File: config.mk
export PLATFORM = asap7
export DESIGN_NAME = pipeline_hazard_controller
export DESIGN_NICKNAME = d
export VERILOG_FILES = /design/src/rtl/pipeline_hazard_controller.sv
export SDC_FILE = /design/constraint.sdc
export NUM_CORES = 1
export LEC_CHECK = 0
export BUFFER_PORTS_ARGS = -buffer_cell BUFx4_ASAP7_75t_R
export CORE_MARGIN = 1
export CORE_UTILIZATION = 48
export CORNER = TC
export DETAILED_ROUTE_END_ITERATION = 10
export GPL_ROUTABILITY_DRIVEN = 0
export GPL_TIMING_DRIVEN = 0
export PLACE_DENSITY = 0.77
export RECOVER_POWER = 100
export REMOVE_ABC_BUFFERS = 1
export SLEW_MARGIN = 20
export SYNTH_ARGS = -nofsm -noshare
export SYNTH_HDL_FRONTEND = slang
export SYNTH_SLANG_ARGS = --single-unit
File: constraint.sdc
# times in ps, capacitances in fF
create_clock -name clk -period 320 [get_ports clk]
set_input_delay 0 -clock clk [delete_from_list [all_inputs] [get_ports clk]]
set_output_delay 0 -clock clk [all_outputs]
set_load 2 [all_outputs]
File: src/rtl/pipeline_hazard_controller.sv
// Central stall/flush sequencer for the 5-stage core.
// Decides, every cycle, which pipeline registers advance, which load a
// bubble, and holds the pipe while RAM accesses or UART handshakes complete.
module pipeline_hazard_controller #(
    parameter int RAM_LATENCY = 2,
    parameter int PERF_W      = 32
) (
    input  logic              clk,
    input  logic              reset_n,
    input  logic [4:0]        id_rs1_address,
    input  logic [4:0]        id_rs2_address,
    input  logic              id_rs1_used,
    input  logic              id_rs2_used,
    input  logic [4:0]        id_ex_rd_address,
    input  logic              id_ex_ram_read,
    input  logic              id_ex_stdin_read_enable,
    input  logic [1:0]        ex_mem_next_pc_src,
    input  logic              ex_mem_ram_read,
    input  logic              ex_mem_ram_write_enable,
    input  logic              ex_mem_stdin_read_enable,
    input  logic              ex_mem_stdout_write_enable,
    input  logic              stdin_valid,
    input  logic              stdout_ready,
    output logic              pc_write_enable,
    output logic              if_id_write_enable,
    output logic              id_ex_write_enable,
    output logic              ex_mem_write_enable,
    output logic              mem_wb_write_enable,
    output logic              if_id_flush,
    output logic              id_ex_flush,
    output logic              stdin_ready,
    output logic              stdout_valid,
    output logic [PERF_W-1:0] stall_cycles
);

    typedef enum logic [1:0] {
        RUN      = 2'd0,
        MEM_WAIT = 2'd1,
        IN_WAIT  = 2'd2,
        OUT_WAIT = 2'd3
    } state_t;

    // A single-cycle RAM never needs to hold the pipe.
    localparam bit         MEM_STALL = (RAM_LATENCY > 1);
    // The RUN cycle that detects the access is the first frozen cycle,
    // so the wait state only has to cover the remaining RAM_LATENCY-2.
    localparam logic [3:0] CNT_INIT  = (RAM_LATENCY > 1) ? 4'(RAM_LATENCY - 2) : 4'd0;

    // Control bundle: {pc, if_id, id_ex, ex_mem, mem_wb, if_id_flush, id_ex_flush}
    localparam logic [6:0] CTL_FREEZE   = 7'b00000_00;
    localparam logic [6:0] CTL_ADVANCE  = 7'b11111_00;
    localparam logic [6:0] CTL_REDIRECT = 7'b11111_11;
    localparam logic [6:0] CTL_BUBBLE   = 7'b00111_01;

    state_t     state;
    state_t     state_next;
    logic [3:0] cnt;
    logic [3:0] cnt_next;
    logic [6:0] ctl;
    logic       load_use;
    logic       redirect;
    logic       mem_access;

    // Normal advance: redirect beats load-use, load-use inserts one bubble
    // into ID/EX while PC and IF/ID hold the dependent instruction.
    function automatic logic [6:0] advance_ctl(input logic redir, input logic hazard);
        logic [6:0] result;
        result = CTL_ADVANCE;
        if (redir) begin
            result = CTL_REDIRECT;
        end else if (hazard) begin
            result = CTL_BUBBLE;
        end
        return result;
    endfunction

    assign redirect   = (ex_mem_next_pc_src != 2'd0);
    assign mem_access = ex_mem_ram_read | ex_mem_ram_write_enable;
    // x0 is hardwired to zero, so a write to it can never create a dependency.
    assign load_use   = (id_ex_ram_read | id_ex_stdin_read_enable)
                      && (id_ex_rd_address != 5'd0)
                      && ((id_rs1_used && (id_rs1_address == id_ex_rd_address))
                       || (id_rs2_used && (id_rs2_address == id_ex_rd_address)));

    assign {pc_write_enable, if_id_write_enable, id_ex_write_enable,
            ex_mem_write_enable, mem_wb_write_enable, if_id_flush, id_ex_flush} = ctl;

    // Next-state and output decode; memory-side holds mask redirect and load-use.
    always_comb begin
        state_next   = state;
        cnt_next     = cnt;
        ctl          = CTL_FREEZE;
        stdin_ready  = 1'b0;
        stdout_valid = 1'b0;
        case (state)
            RUN: begin
                if (MEM_STALL && mem_access) begin
                    cnt_next   = CNT_INIT;
                    state_next = MEM_WAIT;
                end else if (ex_mem_stdin_read_enable) begin
                    stdin_ready = stdin_valid;
                    if (stdin_valid) begin
                        ctl = advance_ctl(redirect, load_use);
                    end else begin
                        state_next = IN_WAIT;
                    end
                end else if (ex_mem_stdout_write_enable) begin
                    stdout_valid = 1'b1;
                    if (stdout_ready) begin
                        ctl = advance_ctl(redirect, load_use);
                    end else begin
                        state_next = OUT_WAIT;
                    end
                end else begin
                    ctl = advance_ctl(redirect, load_use);
                end
            end
            MEM_WAIT: begin
                if (cnt != 4'd0) begin
                    cnt_next = cnt - 4'd1;
                end else begin
                    ctl        = advance_ctl(redirect, load_use);
                    state_next = RUN;
                end
            end
            IN_WAIT: begin
                stdin_ready = stdin_valid;
                if (stdin_valid) begin
                    ctl        = advance_ctl(redirect, load_use);
                    state_next = RUN;
                end
            end
            OUT_WAIT: begin
                stdout_valid = 1'b1;
                if (stdout_ready) begin
                    ctl        = advance_ctl(redirect, load_use);
                    state_next = RUN;
                end
            end
            default: state_next = RUN;
        endcase
        if (!reset_n) begin
            ctl          = CTL_FREEZE;
            stdin_ready  = 1'b0;
            stdout_valid = 1'b0;
        end
    end

    // State and wait counter; reset abandons any access in flight.
    always_ff @(posedge clk) begin
        if (!reset_n) begin
            state <= RUN;
            cnt   <= 4'd0;
        end else begin
            state <= state_next;
            cnt   <= cnt_next;
        end
    end

    // Performance counter of cycles in which the PC was held.
    always_ff @(posedge clk) begin
        if (!reset_n) begin
            stall_cycles <= '0;
        end else if (!pc_write_enable) begin
            stall_cycles <= stall_cycles + PERF_W'(1);
        end
    end

endmodule

Word level (Yosys, flattened, before mapping)
Index checks and enable logic that the tools add are counted.
{"block": "totals", "ff_bits": 38, "in_bits": 29, "out_inout_bits": 41, "wordCells": 63}
{"block": "op_classes", "add_sub_neg": 2, "n_eq_ne": 13, "muxes": 31, "n_bitwise": 2, "reduce_logical": 12}
{"cell": "$mux 7", "n": 9}
{"cell": "$add 32x1->32 const B", "n": 1}
{"cell": "$pmux 7 s4", "n": 1}
{"cell": "$mux 2", "n": 8}
{"cell": "$ne 4x4->1 const B", "n": 3}
{"cell": "$eq 5x5->1", "n": 2}
{"cell": "$ne 2x2->1 const B", "n": 5}
{"cell": "$mux 4", "n": 2}
{"cell": "$pmux 2 s4", "n": 1}
{"cell": "$pmux 4 s2", "n": 1}
{"cell": "$mux 1", "n": 7}
{"cell": "$reduce_and 6->1", "n": 1}
{"cell": "$reduce_bool 5->1", "n": 1}
{"cell": "$eq 2x2->1 const B", "n": 2}
{"cell": "$logic_and 1x1->1", "n": 4}
{"cell": "$pmux 1 s2", "n": 2}
{"cell": "$reduce_bool 2->1", "n": 2}
{"cell": "$reduce_bool 4->1", "n": 1}
{"cell": "$sub 4x1->4 const B", "n": 1}
{"cell": "$reduce_and 3->1", "n": 1}
{"cell": "$eq 2x1->1 const B", "n": 1}
{"cell": "$logic_not 2->1", "n": 1}
{"cell": "$or 1x1->1", "n": 2}
{"cell": "$logic_or 1x1->1", "n": 1}

Depth between registers and ports, before layout
Gate-level depths: netlist of the first run.
{"block": "logic_depth", "depth_word": 12, "mapped_depth": 10, "mapped_depth_nobuf": 7}

Worst setup path after synthesis of the first run
OpenSTA, ideal clock, no wires.
{"block": "synth_path", "kind": "flip-flop to flip-flop", "from": "reg stall_cycles[19]", "to": "reg stall_cycles[25]", "setup_time_ps": 21.2, "arrival_ps": 301.5, "t_required_ps": 298.8, "setup_slack_ps": -2.7, "stages_incl_launch_ff": 9, "n_path_buf": 1, "period_less_slack_ps": 322.7, "path_cell_list": "DFFHQNx1 -> OR5x1 -> OR5x1 -> OR3x1 -> INVx1 -> OAI21x1 -> BUFx6f -> OR3x1 -> AOI21x1"}
{"block": "synth_via", "elab_chain_cells": 1}
{"item": "from (decl)", "line": "33", "source": "output logic [PERF_W-1:0] stall_cycles"}
{"item": "from (signal assigned)", "line": "165", "source": "stall_cycles <= stall_cycles + PERF_W'(1);"}
{"item": "$add 32x1->32", "line": "165"}
No other way between the ends.
A chain may end at the register's enable or synchronous reset.

Final worst setup path of the first run
{"block": "layout_path", "from": "reg stall_cycles[21]", "to": "reg stall_cycles[26]"}
Same word-level chain as after synthesis.

==> results of run 1 <==
-- synthesized netlist by cell type, types with 5 or more instances --
library cell  count  area [sq um]
AOI21x1           6         0.700
AND3x1            8         0.700
DFFHQNx1         38          11.1
AND2x2            6         0.525
NAND2x1          11         0.962
OR4x1             8         0.816
NOR2x1            9         0.787
OA21x2           10          1.02
OAI21x1          22          2.57
OA211x2          24          2.80
OR3x1            19          1.66
OR2x2             8         0.700
INVx1            48          2.10
OR5x1             8         0.933
XNOR2x2           8          1.28
BUFx2            10         0.729
AO21x1            5         0.437
-- critical path: stages (launching register included) --
cell and delay (ps):
DFFHQNx1 70, OR5x1 51, OR5x1 54, OR3x1 35
INVx2 12, OAI21x1 25, OR3x1 38, AOI211x1 15
-- layer usage --
metal	global-route usage	part of all wire
M5	0.0257	0.033
M2	0.175	0.36
M6	0	0
M7	0	0
M4	0.0412	0.12
M3	0.170	0.49
-- registers in the layout, indices dropped and copies added, names as in the netlist --
signal	count
cnt	4
stall_cycles	32
state	2
-- report_power, final --
| group | leakage (nW) | internal, mW | total [mW] | switching [mW] |
|---|---|---|---|---|
| sequential | 8.34 | 0.143 | 0.148 | 0.00443 |
| combinational | 38.8 | 0.0403 | 0.0766 | 0.0362 |
| clock | 0.631 | 0.0242 | 0.0736 | 0.0494 |
| total | 47.7 | 0.208 | 0.298 | 0.0901 |
-- cell families (layout without fill, tap and decap cells) --
family | after synthesis | after routing | synth area share
buffers and inverters | 63 | 161 | 0.103
xor gates and xnor gates | 8 | 8 | 0.0390
AOI/OAI and AO/OA | 77 | 78 | 0.279
and+or+nand+nor | 83 | 85 | 0.243
DFF | 38 | 38 | 0.336
-- final timing paths --
kind                                    endpoint  slack (ps)
worst min register to register  stall_cycles[16]          56
worst max-delay path            stall_cycles[26]           2
worst max register to register  stall_cycles[26]           2
worst min-delay path                    state[1]           5
-- area by class of cell --
type	count	share of cell area
inverters	48	0.0474
well taps	60	0.0393
multi-input cells	171	0.424
flip-flops and latches	38	0.249
clock inverters	2	0.00327
clock buffers	6	0.0108
repair buffers	105	0.227
-- timing repair --
item                                   4_1_cts  5_1_grt
setup buffers                               20       11
endpoints found under the hold margin        8        0
setup endpoints to repair                   37       14
pin swaps                                    8        5
hold buffers                                 5        0
gates cloned                                 3        0
gates resized for setup                      5        1
==> results.toml, run 1 <==
[status]
status = "finished clean"

[critical_path]
crit_path_end_kind = "flop"
timing.rr.start = "stall_cycles[21]"
path_max_fanout = 6
start_kind = "flop"
cp-startpoint = "stall_cycles[21]"
arrival_ps = 356
cp.required_ps = 358
r2r.worst_path.cells = 7
critPathKind = "reg2reg"

[floorplanning]
core_sq_um = 66.5
dieArea_sq_um = 106
ios = 70
initial_core_util = 0.495
die-height_microns = 10.3
rows = 30
die_w_microns = 10.3

[sta]
tns_ps = 0
final_max_slew_viol_count = 0
setup_ws_ps = 1.86
setup_viol = 0
rsz0062_at_grt = "true"
fmax_ghz = 3.14
final-hold-violation-count = 0
slew-limit-headroom = 0.726
worstMarginPinSlew_ps = 87.8
period_needed_ps = 318
min_period_over_period = 0.994
clock_skew_ps = 6.07
whs_ps = 4.87

[logic_synthesis]
netlist_area_sq_um = 32.9
yosys_register_bits = 38
ys_warn_count = 1
synthFlopType = "DFFHQNx1"
seq_area_frac_synth = 0.336
yosysUniqueCellTypes = 30
avgSynthCellArea_sq_um = 0.122
synthArstFlopShare = 0
syn_inst = 269

[cells_and_area]
final_core_util = 0.670
multi_input_area_sq_um = 18.9
stdcell_area_sq_um = 44.6
area_growth_pct = 35.3
seqCellArea_sq_um = 11.1
drive_gt1_frac = 0.478
nets = 398
fillers = 388
final_common_cell = "BUFx4"
final_cells = 430
antenna_cells = 0
final_cell_mix = "69 x BUFx4, 47 x INVx1, 38 x DFFHQNx1"

[detailed_routing]
wl_per_cell_microns = 1.71
drt_iter0_markers = 35
firstDrtPassIters = 4
wl_m4_microns = 90
antenna_left = 0
wl_m3_microns = 357
drt-total-wl_microns = 736
viasPerCell = 6.63
vias = 2852
drc = 0
wl_m2_microns = 264

[global_route]
grt_max_degree = 30
grt_overflow_total = 0
grt_pass1_wl_microns = 1190
grt_use_total = 0.0845
grt_pass1_vias = 2629

[placement]
dp.cells = 383
port_buffers = 69
pre_cts_ws_ps = -69.8
placed_cell_area_sq_um = 40.4
hpwl_microns = 483

[power]
leakagePower_nw = 47.7
ir_drop_mv = 2.15
power_uw = 298
power_density_nw_per_um2 = 6690

[worst_hold_path]
hp-start = "stdin_valid"
hold_path_depth = 6
hp-class = "in2reg"

[clock_network]
cts_max_path_buffers = 2
clock-root-buffer = "BUFx2"
clock_sinks = 38
h-tree-depth = 2
cts_buffers = 5
clk_latency_ps = 55
cts_tree = "done"
clkTransAtPathRegs_ps = 40

[job]
cap_violations = 0
Note: power is estimated with default switching activity, not from simulation.
==> inputs of run 2 (changes only) <==
--- a/config.mk
+++ b/config.mk
@@ -15,6 +15,7 @@
 export PLACE_DENSITY = 0.77
 export RECOVER_POWER = 100
 export REMOVE_ABC_BUFFERS = 1
+export SETUP_SLACK_MARGIN = 10.0
 export SLEW_MARGIN = 20
 export SYNTH_ARGS = -nofsm -noshare
 export SYNTH_HDL_FRONTEND = slang
==> run 2 against run 1 <==
Compared with the run above: first-iteration DRC count is 5.7% higher; sequential power hardly changed; total power is 0.39% lower; sequential share of layout area is 0.080 points lower; routed wire length is 1.6% higher; critical path type unchanged; largest power group unchanged; highest routed layer unchanged.
==> results.toml, run 2 (same netlist as run 1, synthesis figures left out) <==
[sta]
period_needed_ps = 318
setup_ws_ps = 1.99
min_period_over_period = 0.994
clock_skew_ps = 6.41
final-hold-violation-count = 0
fmax_ghz = 3.14
final_max_slew_viol_count = 0
rsz0062_at_grt = "true"
worstMarginPinSlew_ps = 84.7
setup_viol = 0
whs_ps = 4.72
slew-limit-headroom = 0.735

[critical_path]
arrival_ps = 356
rrSetupSlack_ps = 2
r2r.worst_path.cells = 7
timing.rr.start = "stall_cycles[21]"
cp.required_ps = 358
reg2reg_to = "stall_cycles[26]"
crit_slowest_cell = "DFFHQNx1"
path_max_fanout = 6
start_kind = "flop"
critPathKind = "reg2reg"
cp-startpoint = "stall_cycles[21]"
critPathCapture = "stall_cycles[26]"
path_cells = "OR5x1 -> OR5x1 -> OR3x1 -> INVx2 -> OAI21x1 -> OR3x1 -> AOI211x1"
max_stage_delay_ps = 70
crit_path_end_kind = "flop"

[cells_and_area]
final_core_util = 0.674
nets = 403
top_regs = "stall_cycles x32, cnt x4, state x2"
final_common_cell = "BUFx4"
largest_register_ffs = 32
final_cell_mix = "69 x BUFx4, 47 x INVx1, 36 x DFFHQNx1"
drive_gt1_frac = 0.491
area_growth_pct = 36.1
fillers = 391
regMostFlops = "stall_cycles"
antenna_cells = 0
seqCellArea_sq_um = 11.1
multi_input_area_sq_um = 18.9

[detailed_routing]
antenna_left = 0
vias = 2914
drt-total-wl_microns = 748
drc = 0
wl_per_cell_microns = 1.72
firstDrtPassIters = 3
drt_iter0_markers = 37
viasPerCell = 6.70

[floorplanning]
die-height_microns = 10.3
die_w_microns = 10.3
core_sq_um = 66.5
initial_core_util = 0.495
dieArea_sq_um = 106
rows = 30
ios = 70

[power]
power_density_nw_per_um2 = 6620
leakagePower_nw = 48.2
ir_drop_mv = 2.14
power_uw = 297

[clock_network]
cts_buffers = 5
clock-root-buffer = "BUFx2"
clock_sinks = 38
cts_max_path_buffers = 2
h-tree-depth = 2
clkTransAtPathRegs_ps = 41
cts_tree = "done"
clk_latency_ps = 56

[global_route]
grt_pass1_vias = 2644
grt_overflow_total = 0
grt_pass1_wl_microns = 1200
grt_max_degree = 30
grt_use_total = 0.0849

[worst_hold_path]
hp-class = "in2reg"

[job]
cap_violations = 0

[placement]
port_buffers = 69
pre_cts_ws_ps = -69.8
hpwl_microns = 483

[status]
status = "finished clean"
==> run 2: changes by cell type in the layout (fill, tap and decap cells not counted), sizes merged <==
cell	change
BUF	+5
==> run 2: final cells by class <==
cell class	count	area share
multi-input combinational	171	0.421
sequential	38	0.248
timing repair buffer	110	0.231
inverter	48	0.0472
tap	60	0.0390
clock buffer	6	0.0107
clock inverter	2	0.00325
==> run 2: critical path, delay by kind of cell (launching register included) <==
family / cells / cell delay [ps]
compound gates: 2 / 40
simple gates: 4 / 177
buf+inv: 1 / 12
flops: 1 / 70
==> run 2: timing repair <==
item | CTS | global route
hold buffers | 5 | 0
setup endpoints to repair | 38 | 22
hold endpoints to repair | 8 | 0
pin swaps | 11 | 12
setup buffers | 23 | 14
gates cloned | 3 | 0
resized for setup | 5 | 5
==> run 2: metrics by stage <==
step / TNS (ps) / instances / cell area, sq um
after global placement: -1485 / 383 / 40.4
final: 0 / 435 / 44.8
after floorplan: -701 / 254 / 31.7
after detailed placement: -1592 / 383 / 40.4
after global routing: -6.48 / 435 / 44.8
after CTS: -1.97 / 422 / 44.0
==> run 2: worst min path at each step <==
stage,cells past startpoint,end,start
floorplan,1,stall_cycles[15],reset_n
global placement,4,state[1],ex_mem_stdout_write_enable
detailed placement,4,state[1],ex_mem_stdout_write_enable
CTS,6,state[1],stdin_valid
global route,6,state[1],stdin_valid
finish,6,state[1],stdin_valid
==> run 2: routing by layer <==
metal,track usage,part of all wire,wire (microns),vias to the layer above
M3,0.171,0.49,368,203
M7,0,0,0,-
M6,0,0,0,0
M5,0.0257,0.029,22,0
M2,0.176,0.36,267,1530
M1,-,-,-,1149
M4,0.0412,0.12,89,32
==> run 2: power by group <==
| part | internal (mW) | switching, mW |
|---|---|---|
| clock network | 0.0242 | 0.0494 |
| logic | 0.0388 | 0.0370 |
| registers | 0.144 | 0.00377 |
| total | 0.207 | 0.0901 |
==> inputs of run 3 (changes only) <==
--- a/config.mk
+++ b/config.mk
@@ -13,7 +13,6 @@
 export GPL_ROUTABILITY_DRIVEN = 0
 export GPL_TIMING_DRIVEN = 0
 export PLACE_DENSITY = 0.77
-export RECOVER_POWER = 100
 export REMOVE_ABC_BUFFERS = 1
 export SETUP_SLACK_MARGIN = 10.0
 export SLEW_MARGIN = 20
==> run 3 against run 2 <==
Compared with the run above: clock power about the same; flip-flop and latch count unchanged; global-route usage unchanged; fmax increased by 0.14%; critical path depth unchanged; critical path type unchanged; critical endpoint unchanged.
==> results.toml, run 3 (same netlist as run 1, synthesis figures left out) <==
[cells_and_area]
regMostFlops = "stall_cycles"
largest_register_ffs = 32
top_regs = "stall_cycles x32, cnt x4, state x2"
nets = 403
final_cell_mix = "69 x BUFx4, 47 x INVx1, 36 x DFFHQNx1"
final_cells = 435
final_common_cell = "BUFx4"
area_growth_pct = 37.5
drive_gt1_frac = 0.491
antenna_cells = 0

[critical_path]
crit_path_end_kind = "flop"
cp.required_ps = 358
path_max_fanout = 6
arrival_ps = 356
start_kind = "flop"
critPathKind = "reg2reg"

[detailed_routing]
firstDrtPassIters = 3
viasPerCell = 6.69
antenna_left = 0
drc = 0
wl_per_cell_microns = 1.72
drt_iter0_markers = 44
vias = 2910
drt-total-wl_microns = 748

[sta]
setup_ws_ps = 2.44
final-hold-violation-count = 0
min_period_over_period = 0.992
worstMarginPinSlew_ps = 85.3
period_needed_ps = 318
rsz0062_at_grt = "true"
final_max_slew_viol_count = 0
clock_skew_ps = 6.17
fmax_ghz = 3.15
slew-limit-headroom = 0.733
setup_viol = 0

[clock_network]
h-tree-depth = 2
clk_latency_ps = 55
cts_max_path_buffers = 2
clock_sinks = 38
clkTransAtPathRegs_ps = 41
clock-root-buffer = "BUFx2"
cts_tree = "done"
cts_buffers = 5

[power]
power_uw = 299
power_density_nw_per_um2 = 6610
ir_drop_mv = 2.14
leakagePower_nw = 49.9

[worst_hold_path]
hp-class = "in2reg"

[job]
cap_violations = 0

[global_route]
grt_use_total = 0.0849
grt_pass1_wl_microns = 1200
grt_max_degree = 30
grt_pass1_vias = 2644
grt_overflow_total = 0

[floorplanning]
core_sq_um = 66.5
dieArea_sq_um = 106
rows = 30
ios = 70
die_w_microns = 10.3
die-height_microns = 10.3
initial_core_util = 0.495

[placement]
pre_cts_ws_ps = -69.8
dp.cells = 383
hpwl_microns = 483
port_buffers = 69

[status]
status = "finished clean"
==> run 3: timing repair <==
action / CTS / global route
endpoints found under the setup margin: 38 / 22
setup buffers: 23 / 14
pin swaps: 11 / 12
resized for setup: 5 / 5
hold endpoints to repair: 8 / 0
cloned: 3 / 0
hold buffers: 5 / 0
==> run 3: metal layers <==
layer  GRT usage  up-vias  wire length, microns
M5        0.0257        0                    22
M1             -     1149                     -
M6             0        0                     0
M3         0.171      203                   367
M2         0.176     1526                   267
M4        0.0412       32                    91
M7             0        -                     0
==> run 3: worst paths after layout <==
kind	startpoint	to	slack (ps)	cells after the start
max reg2reg	stall_cycles[21]	stall_cycles[26]	2	7
min	stdin_valid	state[1]	5	6
min reg2reg	stall_cycles[16]	stall_cycles[16]	56	1
max	stall_cycles[21]	stall_cycles[26]	2	7
==> run 3: area by class of cell <==
| type | instances | area (sq um) |
|---|---|---|
| well taps | 60 | 1.75 |
| clock inverters | 2 | 0.146 |
| multi-input cells | 171 | 18.9 |
| fillers | 379 | 21.2 |
| flip-flops and latches | 38 | 11.1 |
| inverters | 48 | 2.11 |
| clock buffers | 6 | 0.481 |
| repair buffers | 110 | 10.8 |
==> run 3: per-stage QoR <==
step | cell area (sq um) | hold slack [ps] | TNS [ps] | util
4_1_cts | 44.0 | 3.21 | -1.97 | 0.662
5_1_grt | 45.3 | 4.24 | -4.99 | 0.681
6_report | 45.3 | 5.13 | 0 | 0.681
3_5_place_dp | 40.4 | 50.2 | -1592 | 0.608
2_1_floorplan | 31.7 | 1.85 | -701 | -
3_3_place_gp | 40.4 | 49.9 | -1485 | 0.608
==> run 3: report_power, final <==
| part | internal, mW | switching, mW |
|---|---|---|
| combinational | 0.0408 | 0.0374 |
| clock | 0.0242 | 0.0493 |
| sequential | 0.144 | 0.00380 |
==> run 3: worst max-delay path, stage by stage, from the launching register on <==
cell	delay, ps
DFFHQNx1	70
OR5x1	51
OR5x1	54
OR3x1	35
INVx2	11
OAI21x1	25
OR3x1	37
AOI211x1	15
